The PDK used here is ASAP7 with modified .lib files: the timing, capacitance and power values were changed, while the .lef, .gds and wire RC files are unchanged. All results below are for the modified .lib, and differ from what the original PDK gives.

## config.mk

```make
export PLATFORM = asap7
export DESIGN_NAME = cbd_noise_sampler
export DESIGN_NICKNAME = d
export VERILOG_FILES = /design/src/rtl/baby_kyber_pkg.sv /design/src/rtl/cbd_chunk.sv /design/src/rtl/cbd_noise_sampler.sv
export SDC_FILE = /design/constraint.sdc
export NUM_CORES = 1
export LEC_CHECK = 0
export ABC_CLOCK_PERIOD_IN_PS = 210
export BUFFER_PORTS_ARGS = -buffer_cell BUFx4_ASAP7_75t_R
export CAP_MARGIN = 20
export CORE_UTILIZATION = 55
export CORNER = TC
export CTS_BUF_LIST = BUFx8_ASAP7_75t_R BUFx16f_ASAP7_75t_R
export DETAILED_ROUTE_END_ITERATION = 10
export GPL_ROUTABILITY_DRIVEN = 0
export HOLD_SLACK_MARGIN = 6.0
export PLACE_DENSITY = 0.78
export SYNTH_ARGS = -nofsm -noshare
export SYNTH_HDL_FRONTEND = slang
export SYNTH_HIERARCHICAL = 1
export SYNTH_MINIMUM_KEEP_SIZE = 0
export SYNTH_SLANG_ARGS = --single-unit
export TC_NLDM_LIB_FILES = /design/modified/asap7sc7p5t_AO_RVT_TT_nldm_211120.lib /design/modified/asap7sc7p5t_INVBUF_RVT_TT_nldm_220122.lib /design/modified/asap7sc7p5t_OA_RVT_TT_nldm_211120.lib /design/modified/asap7sc7p5t_SIMPLE_RVT_TT_nldm_211120.lib /design/modified/asap7sc7p5t_SEQ_RVT_TT_nldm_220123.lib
```

## constraint.sdc

```tcl
# times in ps, capacitances in fF
create_clock -name clk -period 210 [get_ports clk]
set_input_delay 0 -clock clk [delete_from_list [all_inputs] [get_ports clk]]
set_output_delay 0 -clock clk [all_outputs]
set_load 1 [all_outputs]
```

## src/rtl/baby_kyber_pkg.sv

```systemverilog
// Shared Baby Kyber definitions: default parameters, coefficient type, sampler states.
package baby_kyber_pkg;

   localparam int ETA_DEF = 2;
   localparam int Q_DEF   = 17;
   localparam int N_DEF   = 4;
   localparam int CW_DEF  = $clog2(Q_DEF);

   typedef logic [CW_DEF-1:0] coef_t;

   typedef enum logic [2:0] {
      S_IDLE,
      S_FETCH,
      S_WAIT,
      S_CALC,
      S_EMIT,
      S_DONE
   } sampler_state_t;

endpackage

```

## src/rtl/cbd_chunk.sv

```systemverilog
// Centered-binomial sample of one 2*ETA-bit chunk, folded into [0,Q-1].
module cbd_chunk
   import baby_kyber_pkg::*;
#(
   parameter  int ETA = ETA_DEF,
   parameter  int Q   = Q_DEF,
   localparam int CW  = $clog2(Q)
) (
   input  logic [2*ETA-1:0] chunk,
   output logic [CW-1:0]    coef
);

   logic [3:0] a;
   logic [3:0] b;

   // popcount both halves (low half positive), subtract, fold negatives by adding Q
   always_comb begin
      a = 4'($countones(chunk[ETA-1:0]));
      b = 4'($countones(chunk[2*ETA-1:ETA]));
      if (a >= b) coef = CW'(a - b);
      else        coef = CW'(Q) - CW'(b - a);
   end

endmodule

```

## src/rtl/cbd_noise_sampler.sv

```systemverilog
// Baby Kyber CBD noise sampler: fetches 32-bit random words, slices them
// LSB-first into 2*ETA-bit chunks and streams N coefficients per start.
module cbd_noise_sampler
   import baby_kyber_pkg::*;
#(
   parameter  int ETA = ETA_DEF,
   parameter  int Q   = Q_DEF,
   parameter  int N   = N_DEF,
   localparam int CW  = $clog2(Q)
) (
   input  logic          clk,
   input  logic          rst_n,
   input  logic          start,
   output logic          busy,
   output logic          done,
   output logic          rnd_req,
   input  logic          rnd_valid,
   input  logic [31:0]   rnd_data,
   output logic          coef_valid,
   input  logic          coef_ready,
   output logic [CW-1:0] coef_data,
   output logic          coef_last
);

   localparam int W  = 2 * ETA;
   localparam int IW = $clog2(N + 1);
   // pre-increment pointer above this value means the next chunk would run past bit 31
   localparam logic [5:0] REFILL_AT = 6'(32 - 2 * W);

   if (ETA < 1 || ETA > 8 || ETA >= Q) begin : g_bad_params
      $error("cbd_noise_sampler: ETA must be in 1..8 and below Q");
   end

   sampler_state_t  state;
   logic [31:0]     word;
   logic [5:0]      ptr;
   logic [IW-1:0]   idx;
   logic [31:0]     shifted;
   logic [W-1:0]    chunk;
   logic [CW-1:0]   chunk_coef;

   // select the current chunk from the buffered word
   always_comb begin
      shifted = word >> ptr;
      chunk   = shifted[W-1:0];
   end

   cbd_chunk #(
      .ETA (ETA),
      .Q   (Q)
   ) u_chunk (
      .chunk (chunk),
      .coef  (chunk_coef)
   );

   // sampler FSM with registered outputs
   always_ff @(posedge clk or negedge rst_n) begin
      if (!rst_n) begin
         state      <= S_IDLE;
         busy       <= 1'b0;
         done       <= 1'b0;
         rnd_req    <= 1'b0;
         coef_valid <= 1'b0;
         coef_data  <= '0;
         coef_last  <= 1'b0;
         word       <= '0;
         ptr        <= '0;
         idx        <= '0;
      end else begin
         case (state)
            S_IDLE: begin
               if (start) begin
                  state   <= S_FETCH;
                  busy    <= 1'b1;
                  rnd_req <= 1'b1;
                  ptr     <= '0;
                  idx     <= '0;
               end
            end
            S_FETCH: begin
               rnd_req <= 1'b0;
               state   <= S_WAIT;
            end
            S_WAIT: begin
               if (rnd_valid) begin
                  word  <= rnd_data;
                  ptr   <= '0;
                  state <= S_CALC;
               end
            end
            S_CALC: begin
               coef_data  <= chunk_coef;
               coef_last  <= (idx == IW'(N - 1));
               coef_valid <= 1'b1;
               state      <= S_EMIT;
            end
            S_EMIT: begin
               if (coef_ready) begin
                  coef_valid <= 1'b0;
                  coef_last  <= 1'b0;
                  ptr        <= ptr + 6'(W);
                  idx        <= idx + 1'b1;
                  if (idx == IW'(N - 1)) begin
                     state <= S_DONE;
                     done  <= 1'b1;
                     busy  <= 1'b0;
                  end else if (ptr > REFILL_AT) begin
                     state   <= S_FETCH;
                     rnd_req <= 1'b1;
                  end else begin
                     state <= S_CALC;
                  end
               end
            end
            S_DONE: begin
               done  <= 1'b0;
               state <= S_IDLE;
            end
            default: state <= S_IDLE;
         endcase
      end
   end

endmodule
```

## asap7_excerpts/config.mk

```make
# Some lines of asap7/config.mk
# The design's config.mk overrides what is set with ?=.
export DONT_USE_CELLS          = *x1p*_ASAP7* *xp*_ASAP7*
export DONT_USE_CELLS          += SDF* ICG*
export IO_PLACER_H             ?= M4
export IO_PLACER_V             ?= M5
export MIN_ROUTING_LAYER       ?= M2
export MIN_CLK_ROUTING_LAYER   ?= M4
export MAX_ROUTING_LAYER       ?= M7
```

## asap7_excerpts/tech.lef

```lef
# Some lines of asap7/lef/asap7_tech_1x_201209.lef
LAYER M2
  TYPE ROUTING ;
  DIRECTION HORIZONTAL ;
  WIDTH 0.018 ;
  PITCH 0.045 0.036 ;
END M2
LAYER M3
  TYPE ROUTING ;
  DIRECTION VERTICAL ;
  PITCH 0.036 ;
  WIDTH 0.018 ;
END M3
LAYER M4
  TYPE ROUTING ;
  DIRECTION HORIZONTAL ;
  PITCH 0.048 ;
  WIDTH 0.024 ;
END M4
LAYER M5
  TYPE ROUTING ;
  DIRECTION VERTICAL ;
  PITCH 0.048 ;
  WIDTH 0.024 ;
END M5
LAYER M6
  TYPE ROUTING ;
  DIRECTION HORIZONTAL ;
  PITCH 0.064 ;
  WIDTH 0.032 ;
END M6
LAYER M7
  TYPE ROUTING ;
  DIRECTION VERTICAL ;
  PITCH 0.064 ;
  WIDTH 0.032 ;
  TYPE ROUTING ;
  DIRECTION VERTICAL ;
END M7
# Some lines of asap7/lef/asap7sc7p5t_28_R_1x_220121a.lef
SITE asap7sc7p5t
  CLASS CORE ;
  SIZE 0.054 BY 0.270 ;
END asap7sc7p5t
```

## asap7_excerpts/setRC.tcl

```tcl
# Some lines of asap7/setRC.tcl
# kohm/um and fF/um, for estimates until the routed wires are extracted.
set_layer_rc -layer M2 -resistance 4.62311E-02 -capacitance 1.84542E-01
set_layer_rc -layer M3 -resistance 3.63251E-02 -capacitance 1.53955E-01
set_layer_rc -layer M4 -resistance 2.03083E-02 -capacitance 1.89434E-01
set_layer_rc -layer M5 -resistance 1.93005E-02 -capacitance 1.71593E-01
set_layer_rc -layer M6 -resistance 1.18619E-02 -capacitance 1.76146E-01
set_layer_rc -layer M7 -resistance 1.25311E-02 -capacitance 1.47030E-01
set_wire_rc -signal -resistance 3.23151E-02 -capacitance 1.73323E-01
set_wire_rc -clock -resistance 5.13971E-02 -capacitance 1.44549E-01
```

## asap7_excerpts/modified/cells.lib

```liberty
/* modified .lib: these are not the original PDK's values */
/* Excerpt of the modified library that the flow read. Cells: for some kinds of gate, the type with
   the most instances after synthesis of run 1. It also covers part of the worst setup path after
   synthesis of run 1. Some of that path's arcs have their delay table, with only the index points
   near the path's slews and loads. Of an arc's conditions, only those that set its delay on the
   path are kept. Further tables are examples, with their first few index points only. Units and
   nominal conditions, the same in each file, are given once. Everything else is left out. */
/* /design/modified/asap7sc7p5t_AO_RVT_TT_nldm_211120.lib (modified) */
library (asap7sc7p5t_AO_RVT_TT_nldm_211120) {
  delay_model : table_lookup;
  capacitive_load_unit (1,ff);
  leakage_power_unit : "1pW";
  time_unit : "1ps";
  voltage_unit : "1V";
  input_threshold_pct_fall : 50;
  input_threshold_pct_rise : 50;
  nom_voltage : 0.7;
  output_threshold_pct_fall : 50;
  output_threshold_pct_rise : 50;
  slew_lower_threshold_pct_fall : 10;
  slew_lower_threshold_pct_rise : 10;
  slew_upper_threshold_pct_fall : 90;
  slew_upper_threshold_pct_rise : 90;
  lu_table_template (delay_template_7x7_x1) {
    variable_1 : input_net_transition;
    variable_2 : total_output_net_capacitance;
  }
  power_lut_template (power_template_7x7_x1) {
    variable_1 : input_transition_time;
    variable_2 : total_output_net_capacitance;
  }
  cell (AO21x1_ASAP7_75t_R) {
    area : 0.08748;
    leakage_power () {
      value : 66.7332;
    }
    pin (Y) {
      direction : output;
      function : "(A1 * A2) + (B)";
      internal_power () {
        related_pin : "B";
        when : "(!A1 * !A2)";
        rise_power (power_template_7x7_x1) {
          index_1 ("5, 10");
          index_2 ("0.72, 1.44");
          values ( \
            "0.0980398, 0.101972", \
            "0.0940046, 0.0977149" \
          );
        }
      }
    }
    pin (A1) {
      direction : input;
      capacitance : 0.845158;
    }
    pin (A2) {
      direction : input;
      capacitance : 0.86643;
    }
    pin (B) {
      direction : input;
      capacitance : 0.86752;
    }
  }
  cell (AOI21x1_ASAP7_75t_R) {
    area : 0.11664;
    pin (Y) {
      direction : output;
      function : "(!A1 * !B) + (!A2 * !B)";
      timing () {
        related_pin : "A1";
        timing_sense : negative_unate;
        timing_type : combinational;
        cell_fall (delay_template_7x7_x1) {
          index_1 ("20, 40, 80");
          index_2 ("0.36, 0.72");
          values ( \
            "6.53226, 7.3839", \
            "8.37042, 9.5541", \
            "10.7759, 12.3518" \
          );
        }
      }
    }
    pin (A1) {
      direction : input;
      capacitance : 1.69103;
    }
    pin (A2) {
      direction : input;
      capacitance : 1.4642;
    }
    pin (B) {
      direction : input;
      capacitance : 1.72424;
    }
  }
}
/* /design/modified/asap7sc7p5t_INVBUF_RVT_TT_nldm_220122.lib (modified) */
library (asap7sc7p5t_INVBUF_RVT_TT_nldm_211120) {
  lu_table_template (delay_template_7x7_x1) {
    variable_1 : input_net_transition;
    variable_2 : total_output_net_capacitance;
  }
  cell (BUFx2_ASAP7_75t_R) {
    area : 0.0729;
    leakage_power () {
      value : 132.333;
    }
    pin (Y) {
      direction : output;
      function : "A";
    }
    pin (A) {
      direction : input;
      capacitance : 0.726619;
    }
  }
  cell (BUFx3_ASAP7_75t_R) {
    area : 0.08748;
    pin (Y) {
      direction : output;
      function : "A";
      timing () {
        related_pin : "A";
        timing_sense : positive_unate;
        timing_type : combinational;
        cell_fall (delay_template_7x7_x1) {
          index_1 ("5, 10, 20");
          index_2 ("5.76, 11.52, 23.04");
          values ( \
            "13.5752, 17.5652, 25.1789", \
            "14.5942, 18.5977, 26.2162", \
            "16.7837, 20.6857, 28.2971" \
          );
        }
      }
    }
    pin (A) {
      direction : input;
      capacitance : 0.856242;
    }
  }
  cell (INVx1_ASAP7_75t_R) {
    area : 0.04374;
    leakage_power () {
      value : 33.2532;
    }
    pin (Y) {
      direction : output;
      function : "!A";
    }
    pin (A) {
      direction : input;
      capacitance : 0.911294;
    }
  }
  cell (INVx2_ASAP7_75t_R) {
    area : 0.05832;
    pin (Y) {
      direction : output;
      function : "!A";
      timing () {
        related_pin : "A";
        timing_sense : negative_unate;
        timing_type : combinational;
        cell_rise (delay_template_7x7_x1) {
          index_1 ("10, 20");
          index_2 ("5.76, 11.52, 23.04");
          values ( \
            "9.99507, 16.7394, 30.1425", \
            "12.2605, 18.9466, 32.3164" \
          );
        }
      }
    }
    pin (A) {
      direction : input;
      capacitance : 1.75343;
    }
  }
}
/* /design/modified/asap7sc7p5t_OA_RVT_TT_nldm_211120.lib (modified) */
library (asap7sc7p5t_OA_RVT_TT_nldm_211120) {
  lu_table_template (delay_template_7x7_x1) {
    variable_1 : input_net_transition;
    variable_2 : total_output_net_capacitance;
  }
  cell (OA211x2_ASAP7_75t_R) {
    area : 0.11664;
    leakage_power () {
      value : 95.0676;
    }
    pin (Y) {
      direction : output;
      function : "(A1 * B * C) + (A2 * B * C)";
      timing () {
        related_pin : "A1";
        timing_sense : positive_unate;
        timing_type : combinational;
        cell_rise (delay_template_7x7_x1) {
          index_1 ("5, 10");
          index_2 ("1.44, 2.88, 5.76");
          values ( \
            "15.1085, 17.513, 21.5275", \
            "15.9178, 18.3252, 22.3349" \
          );
        }
      }
    }
    pin (A1) {
      direction : input;
      capacitance : 0.600353;
    }
    pin (A2) {
      direction : input;
      capacitance : 0.635797;
    }
    pin (B) {
      direction : input;
      capacitance : 0.484389;
    }
    pin (C) {
      direction : input;
      capacitance : 0.497478;
    }
  }
}
/* /design/modified/asap7sc7p5t_SIMPLE_RVT_TT_nldm_211120.lib (modified) */
library (asap7sc7p5t_SIMPLE_RVT_TT_nldm_211120) {
  lu_table_template (delay_template_7x7_x1) {
    variable_1 : input_net_transition;
    variable_2 : total_output_net_capacitance;
  }
  power_lut_template (power_template_7x7_x1) {
    variable_1 : input_transition_time;
    variable_2 : total_output_net_capacitance;
  }
  cell (AND3x1_ASAP7_75t_R) {
    area : 0.08748;
    leakage_power () {
      value : 81.6156;
    }
    pin (Y) {
      direction : output;
      function : "(A * B * C)";
      timing () {
        related_pin : "B";
        timing_sense : positive_unate;
        timing_type : combinational;
        cell_fall (delay_template_7x7_x1) {
          index_1 ("5, 10, 20");
          index_2 ("0.72, 1.44");
          values ( \
            "9.00327, 10.6544", \
            "10.1433, 11.8013", \
            "12.2501, 13.9119" \
          );
        }
      }
    }
    pin (A) {
      direction : input;
      capacitance : 0.636935;
    }
    pin (B) {
      direction : input;
      capacitance : 0.597256;
    }
    pin (C) {
      direction : input;
      capacitance : 0.596473;
    }
  }
  cell (NAND2x1_ASAP7_75t_R) {
    area : 0.08748;
    leakage_power () {
      value : 90.3231;
    }
    pin (Y) {
      direction : output;
      function : "(!A) + (!B)";
      timing () {
        related_pin : "A";
        timing_sense : negative_unate;
        timing_type : combinational;
        cell_rise (delay_template_7x7_x1) {
          index_1 ("5, 10, 20");
          index_2 ("0.72, 1.44, 2.88");
          values ( \
            "7.67905, 9.87256, 14.1509", \
            "8.94845, 11.214, 15.478", \
            "11.6555, 13.8783, 18.1952" \
          );
        }
      }
    }
    pin (A) {
      direction : input;
      capacitance : 1.28724;
    }
    pin (B) {
      direction : input;
      capacitance : 1.28743;
    }
  }
  cell (NOR2x1_ASAP7_75t_R) {
    area : 0.08748;
    leakage_power () {
      value : 70.574;
    }
    pin (Y) {
      direction : output;
      function : "(!A * !B)";
      timing () {
        related_pin : "A";
        timing_sense : negative_unate;
        timing_type : combinational;
        cell_rise (delay_template_7x7_x1) {
          index_1 ("5, 10");
          index_2 ("0.72, 1.44, 2.88");
          values ( \
            "4.93795, 6.43068, 9.37139", \
            "5.73794, 7.24246, 10.1984" \
          );
        }
      }
      internal_power () {
        related_pin : "B";
        rise_power (power_template_7x7_x1) {
          index_1 ("5, 10");
          index_2 ("0.72, 1.44");
          values ( \
            "0.139129, 0.141856", \
            "0.134718, 0.138914" \
          );
        }
      }
    }
    pin (A) {
      direction : input;
      capacitance : 1.21165;
    }
    pin (B) {
      direction : input;
      capacitance : 1.23079;
    }
  }
  cell (OR3x1_ASAP7_75t_R) {
    area : 0.08748;
    leakage_power () {
      value : 67.1748;
    }
    pin (Y) {
      direction : output;
      function : "(A) + (B) + (C)";
      timing () {
        related_pin : "C";
        timing_sense : positive_unate;
        timing_type : combinational;
        cell_fall (delay_template_7x7_x1) {
          index_1 ("5, 10, 20");
          index_2 ("0.72, 1.44");
          values ( \
            "20.1316, 22.7057", \
            "20.9333, 23.523", \
            "22.437, 25.0231" \
          );
        }
      }
    }
    pin (A) {
      direction : input;
      capacitance : 0.644745;
    }
    pin (B) {
      direction : input;
      capacitance : 0.602838;
    }
    pin (C) {
      direction : input;
      capacitance : 0.603149;
    }
  }
  cell (TIEHIx1_ASAP7_75t_R) {
    area : 0.04374;
    leakage_power () {
      value : 0.455953;
    }
    pin (H) {
      direction : output;
      function : "1";
    }
  }
  cell (XOR2x1_ASAP7_75t_R) {
    area : 0.17496;
    leakage_power () {
      value : 208.864;
    }
    pin (Y) {
      direction : output;
      function : "(A * !B) + (!A * B)";
      timing () {
        related_pin : "B";
        timing_sense : positive_unate;
        timing_type : combinational;
        when : "!A";
        cell_fall (delay_template_7x7_x1) {
          index_1 ("5, 10, 20, 40");
          index_2 ("0.72, 1.44, 2.88");
          values ( \
            "15.7475, 17.1709, 19.4862", \
            "16.6731, 18.1015, 20.449", \
            "18.94, 20.3799, 22.7556", \
            "23.1494, 24.6403, 26.9645" \
          );
        }
      }
    }
    pin (A) {
      direction : input;
      capacitance : 1.92913;
    }
    pin (B) {
      direction : input;
      capacitance : 1.93368;
    }
  }
}
/* /design/modified/asap7sc7p5t_SEQ_RVT_TT_nldm_220123.lib (modified) */
library (asap7sc7p5t_SEQ_RVT_TT_nldm_220123) {
  lu_table_template (delay_template_7x7) {
    variable_1 : input_net_transition;
    variable_2 : total_output_net_capacitance;
  }
  power_lut_template (passive_power_template_7x1) {
    variable_1 : input_transition_time;
  }
  cell (DFFASRHQNx1_ASAP7_75t_R) {
    area : 0.37908;
    leakage_power () {
      value : 242.386;
    }
    pin (QN) {
      direction : output;
      function : "IQN";
      timing () {
        related_pin : "CLK";
        timing_sense : non_unate;
        timing_type : rising_edge;
        cell_fall (delay_template_7x7) {
          index_1 ("5, 10");
          index_2 ("2.88, 5.76, 11.52");
          values ( \
            "33.608, 40.3227, 51.13", \
            "34.4727, 41.1872, 51.997" \
          );
        }
      }
    }
    pin (CLK) {
      direction : input;
      capacitance : 0.462899;
      internal_power () {
        when : "(!D * !RESETN * !SETN * !QN)";
        rise_power (passive_power_template_7x1) {
          index_1 ("5, 10");
          values ( \
            "0.170889, 0.169029" \
          );
        }
      }
    }
    pin (D) {
      direction : input;
      capacitance : 0.561679;
    }
    pin (RESETN) {
      direction : input;
      capacitance : 0.73979;
    }
    pin (SETN) {
      direction : input;
      capacitance : 1.07945;
    }
    ff (IQN,IQNN) {
      clear : "!SETN";
      clocked_on : "CLK";
      next_state : "!D";
      preset : "!RESETN";
    }
  }
}
```

Results with the modified .lib:
**Use of the excerpt's cells after synthesis of run 1**

Cells by type:

| library cell | count | area (um^2) |
|---|---|---|
| DFFASRHQNx1 | 52 | 19.712 |
| AO21x1 | 41 | 3.587 |
| NOR2x1 | 41 | 3.587 |
| INVx1 | 30 | 1.312 |
| NAND2x1 | 25 | 2.187 |
| OR3x1 | 16 | 1.400 |
| OA211x2 | 11 | 1.283 |
| AND3x1 | 11 | 0.962 |
| AOI21x1 | 6 | 0.700 |
| BUFx2 | 6 | 0.437 |
| BUFx3 | 5 | 0.437 |
| XOR2x1 | 1 | 0.175 |
| INVx2 | 1 | 0.058 |
| TIEHIx1 | 1 | 0.044 |
| types not in the excerpt (19) | 52 | 6.299 |
| total | 299 | 42.180 |

**Cell delays on the worst setup path before layout of run 1**

No wires, ideal clock.

- Path kind: register to register
- Clock arrival at the launching flip-flop: 0.0 ps

Arc by arc:

| library cell | pins | edges | input slew (ps) | output load (fF) | cell delay (ps) | output arrival (ps) |
|---|---|---|---|---|---|---|
| DFFASRHQNx1 | CLK to QN | rise to fall | 0.0 | 2.95 | 32.9 | 32.9 |
| BUFx3 | A to Y | fall to fall | 19.3 | 12.18 | 21.0 | 53.9 |
| INVx2 | A to Y | fall to rise | 18.9 | 11.83 | 19.1 | 73.0 |
| AOI21x1 | A1 to Y | rise to fall | 31.7 | 0.60 | 8.3 | 81.3 |
| OR3x1 | C to Y | fall to fall | 8.9 | 0.58 | 20.3 | 101.5 |
| AND4x1 | C to Y | fall to fall | 7.9 | 3.68 | 16.6 | 118.2 |
| XOR2x1 | B to Y | fall to fall | 17.1 | 1.16 | 19.2 | 137.3 |
| AO22x1 | B1 to Y | fall to fall | 11.9 | 0.60 | 15.7 | 153.1 |
| OR3x1 | C to Y | fall to fall | 6.3 | 0.58 | 19.9 | 172.9 |
| AND3x1 | B to Y | fall to fall | 8.0 | 0.87 | 10.0 | 182.9 |
| AO21x1 | B to Y | fall to fall | 5.8 | 0.56 | 12.2 | 195.1 |

- Arrival: 195.1 ps
- Required time: 206.3 ps
- Slack: 11.1 ps

Results with the modified .lib:
==> results of run 1 <==
## power by group through the flow
| stage | combinational (µW) | sequential (µW) | clock [µW] |
|---|---|---|---|
| finish | 752 | 432 | 184 |
| global route | 792 | 441 | 193 |
| CTS | 750 | 432 | 186 |
| detailed placement | 732 | 434 | 0 |
| global placement | 720 | 433 | 0 |
| floorplan | 707 | 399 | 0 |
## cell type report
class                   instances  area [µm²]
clock buffers                   7        1.37
clock inverters                 1      0.0437
fillers                       388        19.6
inverters                      32        1.49
multi-input cells             195        18.5
flip-flops and latches         52        19.7
well taps                      64        1.87
tie cells                      52        2.27
repair buffers                119        10.3
## synth_stat cells (2+ instances only)
cell type	instances	area (µm²)
AND2x2	10	0.875
AND3x1	11	0.962
AND4x1	7	0.714
AND5x1	2	0.233
AO21x1	41	3.59
AO21x2	5	0.510
AO32x1	3	0.350
AOI21x1	6	0.700
BUFx12f	3	0.787
BUFx2	6	0.437
BUFx3	5	0.437
BUFx6f	3	0.437
DFFASRHQNx1	52	19.7
INVx1	30	1.31
NAND2x1	25	2.19
NOR2x1	41	3.59
OA211x2	11	1.28
OA21x2	4	0.408
OAI21x1	5	0.583
OR3x1	16	1.40
## repair_timing
item                       in CTS  in global routing
resized for setup               0                  1
hold endpoints to repair       85                  0
setup endpoints to repair       0                  1
hold buffers                   67                  0
## per-stage QoR
stage	hold WS [ps]	worst slack [ps]	power (µW)
final	6.38	4.71	1370
after global routing	6.28	0.523	1430
after floorplan	-10.6	11.1	1110
after detailed placement	19.8	5.52	1170
after CTS	6.27	4.28	1370
after global placement	19.6	8.80	1150
## critical path, stage by stage (launching register included)
cell and delay, ps:
DFFASRHQNx1 33, BUFx10 19, NAND2x1 8, OA211x2 20, OR3x1 21, AND4x1 17, XOR2x1 20, AO22x1 16
OR3x1 20, AND3x1 10, AO21x1 12
## kinds of logic after synthesis
kind of cell / count (synthesis) / share of synthesized area
AO/OA/AOI/OAI: 79 / 0.189
XOR/XNOR: 1 / 0.00415
buffers and inverters: 51 / 0.0937
flip-flops: 52 / 0.467
other: 1 / 0.00104
AND/OR/NAND/NOR: 115 / 0.244
## flip-flops by register name (all words and copies together) (netlist names)
name,cells
idx,3
rnd_req,1
busy,1
coef_data,5
word,32
coef_last,1
ptr,4
state,3
done,1
coef_valid,1
## worst max path at each step
stage                               to  slack (ps)
after floorplan           coef_data[0]          11
after global placement    coef_data[0]           9
after detailed placement  coef_data[0]           6
after CTS                 coef_data[0]           4
after global routing      coef_data[0]         0.5
final                     coef_data[0]           5
## per-layer routing
layer | wire (µm) | global-route usage | up-vias
M5 | 24 | 0.0261 | 0
M7 | 0 | 0 | -
M6 | 0 | 0 | 0
M1 | - | - | 1258
M2 | 279 | 0.191 | 1663
M4 | 65 | 0.0283 | 28
M3 | 391 | 0.181 | 161
==> reports/results.txt, run 1 <==
Outcome: complete, no violations
Hold Crit Depth: 4
DR WL/cell: 1.46 µm
Rows: 32
Die height: 10.8 µm
CTS max path bufs: 2
DPL Wire Length: 523 µm
Reg2Reg Capture Point: coef_data[0]
Gr usage total: 0.0871
Flop-to-flop setup slack: 5 ps
Hold Crit Start: rnd_data[21]
CTS tree: built
Synth cell types: 33
End of the worst hold path: word[21]
ANT cells: 0
# IOs: 47
Fin area: 55.6 µm²
Mean Syn Cell Area: 0.141 µm²
Placed inst area: 49.3 µm²
Final Cycle Share: 0.978
Tightest Pin Transition: 147 ps
Fin. max-slew vios: 0
Detailed Route WL: 761 µm
CP Max Fanout: 22
Final core occ: 0.740
Synth Flop Type: DFFASRHQNx1
Final TNS setup: 0 ps
Switching power: 685 µW
Final Skew: 2.49 ps
Synth-to-layout area growth: 31.7%
Skew-Pair Late Insertion Delay: 30 ps
Power Dens Cells: 24600 nW/µm²
Clk slew on worst S/H paths: 16 ps
Register bit count reported by yosys: 52
Vias in the first global route: 3023
Clock network fraction of design power: 0.134
# setup viols final: 0
Worst reg2reg path depth: 10
Root Buffer Master: BUFx8
Nets: 494
Initial Util: 0.562
CP Capture Type: register
Setup crit start kind: register
Dpl cells: 447
Core area: 75.1 µm²
# clock sinks: 52
Maximum VDD drop: 7.21 mV
Critical path class: reg2reg
Die Footprint: 116 µm²
Post-synthesis instance area: 42.2 µm²
Comb power frac: 0.550
CP startpoint: ptr[2]
Die X: 10.8 µm
Finished Layout Cells: 522
Ys Warns: 33
Total gr overflow: 0
Fraction of layout cells with a size suffix above 1: 0.352
Max Cap Viol: 0
Post-route ant nets: 0
Port Buffer Count: 46
Cells after Synth: 299
Relative slew slack: 0.540
Crit path DAT: 233 ps
Via/cell ratio: 5.96
Largest net degree at the start of global routing: 65
1st-iter DRT viols: 92
Internal: 682 µW
Postcts setup bufs: 0
Vias: 3110
Hold Fails Final Rpt: 0
DRC: 0
Leak pwr: 0.0333 µW
RSZ-0062 raised after global routing: false
Post-route minimum period: 205 ps
CTS buffer count: 5
Hold Path Class: in2reg
Worst r2r src: ptr[2]
Sequential share of power: 0.316
Synth async-reset ratio: 1.00
Sw Ratio: 0.501
Commonest non-fill, non-tap cell in the layout: BUFx2
Fmax: 4870 MHz
Seq/Total Area, Yosys: 0.467
Worst Path Required: 237 ps
H-tree depth: 2
Most frequent cells in the layout: BUFx2, DFFASRHQNx1, TIEHIx1
First-pass GRT wire length: 1320 µm
First-pass DRT Iterations: 4
Note: power is estimated with default switching activity, not from simulation.
==> inputs of run 2 (changes only) <==
--- a/config.mk
+++ b/config.mk
@@ -13,7 +13,7 @@
 export CTS_BUF_LIST = BUFx8_ASAP7_75t_R BUFx16f_ASAP7_75t_R
 export DETAILED_ROUTE_END_ITERATION = 10
 export GPL_ROUTABILITY_DRIVEN = 0
-export HOLD_SLACK_MARGIN = 6.0
+export HOLD_SLACK_MARGIN = 8.0
 export PLACE_DENSITY = 0.78
 export SYNTH_ARGS = -nofsm -noshare
 export SYNTH_HDL_FRONTEND = slang
Results with the modified .lib:
==> run 2 against run 1 <==
  * Maximum frequency about the same
  * First-iteration DRC count up 23%
  * Hold slack better by 1.3 ps
  * Worst setup slack worse by 0.061 ps
  * Design area up 2.6%
  * Utilization up 1.9 points
  * Sequential power about the same
  * Global-route usage up 0.094 points
  * Cell count up 3.8%
  * Non-clock buffer count up 20
  * Register-to-register slack about the same
  * Combinational power up 6.4%
  * Largest power group unchanged
  * Highest routed layer unchanged
==> reports/results.txt, run 2 (same netlist as run 1, synthesis figures left out) <==
Outcome: complete, no violations
Hold Crit Start: rnd_data[12]
Port Buffer Count: 46 (unchanged)
Clk slew on worst S/H paths: 14 ps (about the same)
CP Capture Type: register
Power Dens Cells: 24800 nW/µm² (+0.95%)
Fmax: 4870 MHz (about the same)
Fin. max-slew vios: 0 (unchanged)
Most frequent cell on the critical path: OR3x1
Root Buffer Master: BUFx8
ANT cells: 0 (unchanged)
Worst r2r src: ptr[2]
CP max stage delay: 33 ps (about the same)
Most flop-heavy register: word
Max FFs per register: 32 (unchanged)
Leak pwr: 0.0347 µW (+4.1%)
Largest net degree at the start of global routing: 65 (unchanged)
Final TNS setup: 0 ps (unchanged)
Vias in the first global route: 3087 (+2.1%)
Initial Util: 0.562 (unchanged)
Final core occ: 0.759 (+0.0194)
Die height: 10.8 µm (unchanged)
Gr usage total: 0.0881 (+0.000941)
1st-iter DRT viols: 113 (+23%)
Fill cell instance count of the final layout: 374 (-3.6%)
Number of buffers and inverters on the critical path: 1 (unchanged)
Vias: 3282 (+5.5%)
Relative slew slack: 0.547 (+0.00655)
Switching power: 706 µW (+3.0%)
CTS max path bufs: 2 (unchanged)
Post-route ant nets: 0 (unchanged)
Hold Crit Depth: 4 (unchanged)
Placed inst area: 49.3 µm² (unchanged)
# IOs: 47 (unchanged)
Final Total Pwr: 1420 µW (+3.6%)
Largest regs: word (32), coef_data (5), ptr (4)
Via/cell ratio: 6.06 (+1.6%)
Comb power frac: 0.565 (+0.015)
Slowest CP cell: DFFASRHQNx1
Hold Path Class: in2reg
Fraction of layout cells with a size suffix above 1: 0.379 (+0.0271)
Register area: 19.7 µm² (unchanged)
# clock sinks: 52 (unchanged)
CP top delay family: simple AND/OR/NAND/NOR gates
DRC: 0 (unchanged)
Worst Path Required: 236 ps (about the same)
DR WL/cell: 1.44 µm (-1.5%)
Commonest non-fill, non-tap cell in the layout: BUFx2
Tightest Pin Transition: 145 ps (-2.10 ps)
Sw Ratio: 0.498 (-0.00291)
CP Max Fanout: 22 (unchanged)
Reg2Reg Capture Point: coef_data[0]
Crit path DAT: 232 ps (about the same)
# setup viols final: 0 (unchanged)
Final Cycle Share: 0.978 (about the same)
RSZ-0062 raised after global routing: false
CTS buffer count: 5 (unchanged)
DPL Wire Length: 523 µm (unchanged)
Die Footprint: 116 µm² (unchanged)
Flop-to-flop setup slack: 5 ps (about the same)
Post-route minimum period: 205 ps (+0.0614 ps)
CTS tree: built
First-pass GRT wire length: 1330 µm (+1.2%)
Detailed Route WL: 778 µm (+2.2%)
Maximum VDD drop: 7.97 mV (+11%)
Sequential share of power: 0.305 (-0.011)
First-pass DRT Iterations: 2 (-2)
Skew-Pair Late Insertion Delay: 31 ps (about the same)
End of the worst hold path: word[12]
Total gr overflow: 0 (unchanged)
H-tree depth: 2 (unchanged)
Nets: 514 (+4.0%)
Most frequent cells in the layout: BUFx2, DFFASRHQNx1, TIEHIx1
Hold Fails Final Rpt: 0 (unchanged)
Internal: 711 µW (+4.2%)
Setup crit start kind: register
Multi-input gate area: 18.5 µm² (unchanged)
Worst reg2reg path depth: 10 (unchanged)
Fin area: 57.0 µm² (+2.6%)
Max Cap Viol: 0 (unchanged)
Clock network fraction of design power: 0.130 (-0.004)
Synth-to-layout area growth: 35.2%
Die X: 10.8 µm (unchanged)
Final Skew: 2.66 ps (+0.174 ps)
Core area: 75.1 µm² (unchanged)
Crit path cell chain: BUFx10 -> NAND2x1 -> OA211x2 -> OR3x1 -> AND4x1 -> XOR2x1 -> AO22x1 -> OR3x1 -> AND3x1 -> AO21x1
Rows: 32 (unchanged)
Critical path class: reg2reg
## run 2: changes by cell type in the layout (fill, tap and decap cells not counted), sizes merged
cell | before | now
BUF | 126 | 146
## run 2: worst reg2reg max path, stage delays in order, from the launching register on
cell and delay, ps:
DFFASRHQNx1 33, BUFx10 20, NAND2x1 12, OA211x2 20, OR3x1 21, AND4x1 17, XOR2x1 20, AO22x1 16
OR3x1 20, AND3x1 10, AO21x1 13
## run 2: power by group through the flow
stage / clock (µW) / sequential (µW) / combinational, µW
4_1_cts: 186 / 432 / 795
6_report: 185 / 432 / 800
5_1_grt: 193 / 441 / 842
2_1_floorplan: 0 / 399 / 707
3_3_place_gp: 0 / 433 / 720
3_5_place_dp: 0 / 434 / 732
## run 2: per-layer routing
| layer | vias to the layer above | GRT usage | share of wire | wire [µm] |
|---|---|---|---|---|
| M7 | - | 0 | 0 | 0 |
| M6 | 0 | 0 | 0 | 0 |
| M5 | 0 | 0.0261 | 0.031 | 24 |
| M4 | 26 | 0.0291 | 0.090 | 70 |
| M3 | 164 | 0.182 | 0.51 | 397 |
| M2 | 1794 | 0.194 | 0.37 | 285 |
| M1 | 1298 | - | - | - |
## run 2: timing repair
item | CTS | global route
resized for setup | 0 | 1
hold endpoints to repair | 87 | 3
setup buffers | 0 | 0
setup endpoints to repair | 0 | 1
hold buffers | 84 | 3
## run 2: final cells by class
cell class | instances | area share
Sequential cell | 52 | 0.346
Multi-Input combinational cell | 195 | 0.324
Timing Repair Buffer | 139 | 0.207
Tie cell | 52 | 0.0399
Tap cell | 64 | 0.0327
Inverter | 32 | 0.0261
Clock buffer | 7 | 0.0240
Clock inverter | 1 | 0.000767
## run 2: how the worst max path moves through the flow
stage	start	end	depth (start not counted)	slack, ps
6_report	ptr[2]	coef_data[0]	10	5
3_5_place_dp	ptr[2]	coef_data[0]	10	6
5_1_grt	ptr[2]	coef_data[0]	10	0.7
3_3_place_gp	ptr[2]	coef_data[0]	10	9
4_1_cts	ptr[2]	coef_data[0]	10	4
2_1_floorplan	ptr[2]	coef_data[0]	10	11
## run 2: metrics by stage
stage	std cells	hold slack, ps	setup slack (ps)
floorplan	350	-10.6	11.1
global placement	447	19.6	8.80
detailed placement	447	19.8	5.52
CTS	539	8.02	4.28
global route	542	8.07	0.654
finish	542	7.65	4.65
==> inputs of run 3 (changes only) <==
--- a/config.mk
+++ b/config.mk
@@ -14,6 +14,7 @@
 export DETAILED_ROUTE_END_ITERATION = 10
 export GPL_ROUTABILITY_DRIVEN = 0
 export HOLD_SLACK_MARGIN = 8.0
+export MAX_ROUTING_LAYER = M5
 export PLACE_DENSITY = 0.78
 export SYNTH_ARGS = -nofsm -noshare
 export SYNTH_HDL_FRONTEND = slang
Results with the modified .lib:
==> run 3 against run 2 <==
  * Utilization fell by 0.49 points
  * Critical path type unchanged
  * Sequential share of layout area up 0.22 points
  * Largest power group unchanged
  * Critical endpoint unchanged
  * Global-route usage grew 2.9 points
  * Combinational power grew 0.6%
  * Clock power shrank 14%
  * Count of clock-buffer cells in the layout down 2
  * Register-to-register slack is essentially flat
  * Die area stayed put
  * Critical path depth unchanged
  * Power decreased by 1.4%
==> reports/results.txt, run 3 (same netlist as run 1, synthesis figures left out) <==
Synth-to-layout area growth: 34.3%
Die X: 10.8 µm (unchanged)
Nets: 514 (unchanged)
Total gr overflow: 0 (unchanged)
Vias: 3301 (+0.58%)
Flop-to-flop setup slack: 3 ps (about the same)
Largest regs: word (32), coef_data (5), ptr (4)
CP Max Fanout: 22 (unchanged)
Max Cap Viol: 0 (unchanged)
Detailed Route WL: 790 µm (+1.5%)
Maximum VDD drop: 7.65 mV (-4.1%)
Vias in the first global route: 3138 (+1.7%)
Hold_ws: 7.61 ps (-0.0384 ps)
Largest net degree at the start of global routing: 65 (unchanged)
Critical path class: reg2reg
End of the worst hold path: word[27]
Max FFs per register: 32 (unchanged)
DPL Wire Length: 529 µm (+1.2%)
Post-route ant nets: 0 (unchanged)
DR top layer: M5
WL M4: 72 µm (+2.9%)
Fin. max-slew vios: 0 (unchanged)
Worst Path Required: 237 ps (about the same)
Power Dens Cells: 24600 nW/µm² (-0.78%)
Routed M2 length: 270 µm (-5.3%)
CP top delay family: simple AND/OR/NAND/NOR gates
Multi-input gate area: 18.5 µm² (unchanged)
Most frequent cells in the layout: BUFx2, DFFASRHQNx1, TIEHIx1
Initial Util: 0.562 (unchanged)
Reg2Reg Capture Point: coef_data[0]
Root Buffer Master: BUFx8
CP Capture Type: register
First-pass DRT Iterations: 4 (+2)
DR WL/cell: 1.46 µm (+1.5%)
Finished Layout Cells: 542 (unchanged)
Fraction of layout cells with a size suffix above 1: 0.379 (unchanged)
Clk slew on worst S/H paths: 13 ps (about the same)
Post-route minimum period: 207 ps (+1.47 ps)
Most frequent cell on the critical path: OR3x1
Relative slew slack: 0.557 (+0.0102)
ANT cells: 0 (unchanged)
First-pass GRT wire length: 1350 µm (+1.1%)
# setup viols final: 0 (unchanged)
CP startpoint: ptr[2]
# clock sinks: 52 (unchanged)
CP max stage delay: 33 ps (about the same)
Number of buffers and inverters on the critical path: 1 (unchanged)
Tightest Pin Transition: 142 ps (-3.26 ps)
Slowest CP cell: DFFASRHQNx1
Commonest non-fill, non-tap cell in the layout: BUFx2
Fmax: 4840 MHz (-0.71%)
1st-iter DRT viols: 71 (-37%)
Wire length on M3: 426 µm (+7.3%)
# IOs: 47 (unchanged)
Most flop-heavy register: word
Via/cell ratio: 6.09 (+0.58%)
Outcome: complete, no violations
CTS max path bufs: 2 (unchanged)
Final TNS setup: 0 ps (unchanged)
Core area: 75.1 µm² (unchanged)
Hold Crit Start: rnd_data[27]
Die height: 10.8 µm (unchanged)
Leak pwr: 0.0340 µW (-2.2%)
Worst reg2reg path depth: 10 (unchanged)
Hold Path Class: in2reg
Crit path DAT: 234 ps (+2 ps)
Final Cycle Share: 0.985 (+0.00698)
Die Footprint: 116 µm² (unchanged)
RSZ-0062 raised after global routing: false
Crit path cell chain: BUFx10 -> NAND2x1 -> OA211x2 -> OR3x1 -> AND4x1 -> XOR2x1 -> AO22x1 -> OR3x1 -> AND3x1 -> AO21x1
Gr usage total: 0.117 (+0.0290)
Dpl cells: 446 (-0.22%)
Final core occ: 0.754 (-0.00485)
Postcts setup bufs: 0 (unchanged)
Hold Fails Final Rpt: 0 (unchanged)
CTS buffer count: 5 (unchanged)
Final Skew: 2.84 ps (+0.185 ps)
Setup crit start kind: register
Worst r2r src: ptr[2]
H-tree depth: 2 (unchanged)
Rows: 32 (unchanged)
Port Buffer Count: 46 (unchanged)
Fill cell instance count of the final layout: 382 (+2.1%)
Skew-Pair Late Insertion Delay: 32 ps (about the same)
Register area: 19.7 µm² (unchanged)
CTS tree: built
DRC: 0 (unchanged)
Final Total Pwr: 1400 µW (-1.4%)
Hold Crit Depth: 4 (unchanged)
run 3: cell count changes in the layout (fill, tap and decap cells not counted):
| cell | before | now |
|---|---|---|
| BUFx16f | 1 | 0 |
| BUFx2 | 87 | 88 |
| BUFx3 | 4 | 3 |
| BUFx8 | 6 | 5 |
| INVx3 | 1 | 3 |
run 3: cell type report:
type                       instances  area share
tap                               64      0.0329
tie                               52      0.0401
timing repair buffer             139       0.208
inverter                          32      0.0262
sequential                        52       0.348
clock inverter                     3     0.00335
multi-input combinational        195       0.326
clock buffer                       5      0.0154
run 3: metrics by stage:
| stage | worst slack [ps] | cell area [µm²] |
|---|---|---|
| CTS | 5.16 | 56.4 |
| finish | 3.18 | 56.7 |
| global route | 0.725 | 56.7 |
| global placement | 8.54 | 49.2 |
| detailed placement | 6.19 | 49.2 |
| floorplan | 11.1 | 44.4 |
run 3: worst max-delay path by stage:
stage | depth (start not counted) | endpoint | slack (ps)
global placement | 10 | coef_data[0] | 9
global route | 10 | coef_data[0] | 0.7
finish | 10 | coef_data[0] | 3
detailed placement | 10 | coef_data[0] | 6
floorplan | 10 | coef_data[0] | 11
CTS | 10 | coef_data[0] | 5
run 3: layer usage:
layer	GRT usage	up-vias
M1	-	1298
M2	0.187	1802
M3	0.196	171
M4	0.0291	30
M5	0.0250	0
M6	-	0
M7	-	-
run 3: worst register-to-register path: stages (launching register included):
cell and delay, ps:
DFFASRHQNx1 33, BUFx10 18, NAND2x1 16, OA211x2 20, OR3x1 21, AND4x1 17, XOR2x1 20, AO22x1 16
OR3x1 20, AND3x1 10, AO21x1 12
run 3: power by group:
| part | internal (µW) | leakage, µW | total, µW | switching [µW] |
|---|---|---|---|---|
| clock | 55.4 | 0.00127 | 159 | 104 |
| combinational | 343 | 0.0255 | 805 | 462 |
| sequential | 288 | 0.00722 | 432 | 145 |
run 3: timing repair:
action,4_1_cts,5_1_grt
endpoints found under the hold margin,87,3
hold buffers,85,3
resized for setup,0,1
endpoints found under the setup margin,0,1
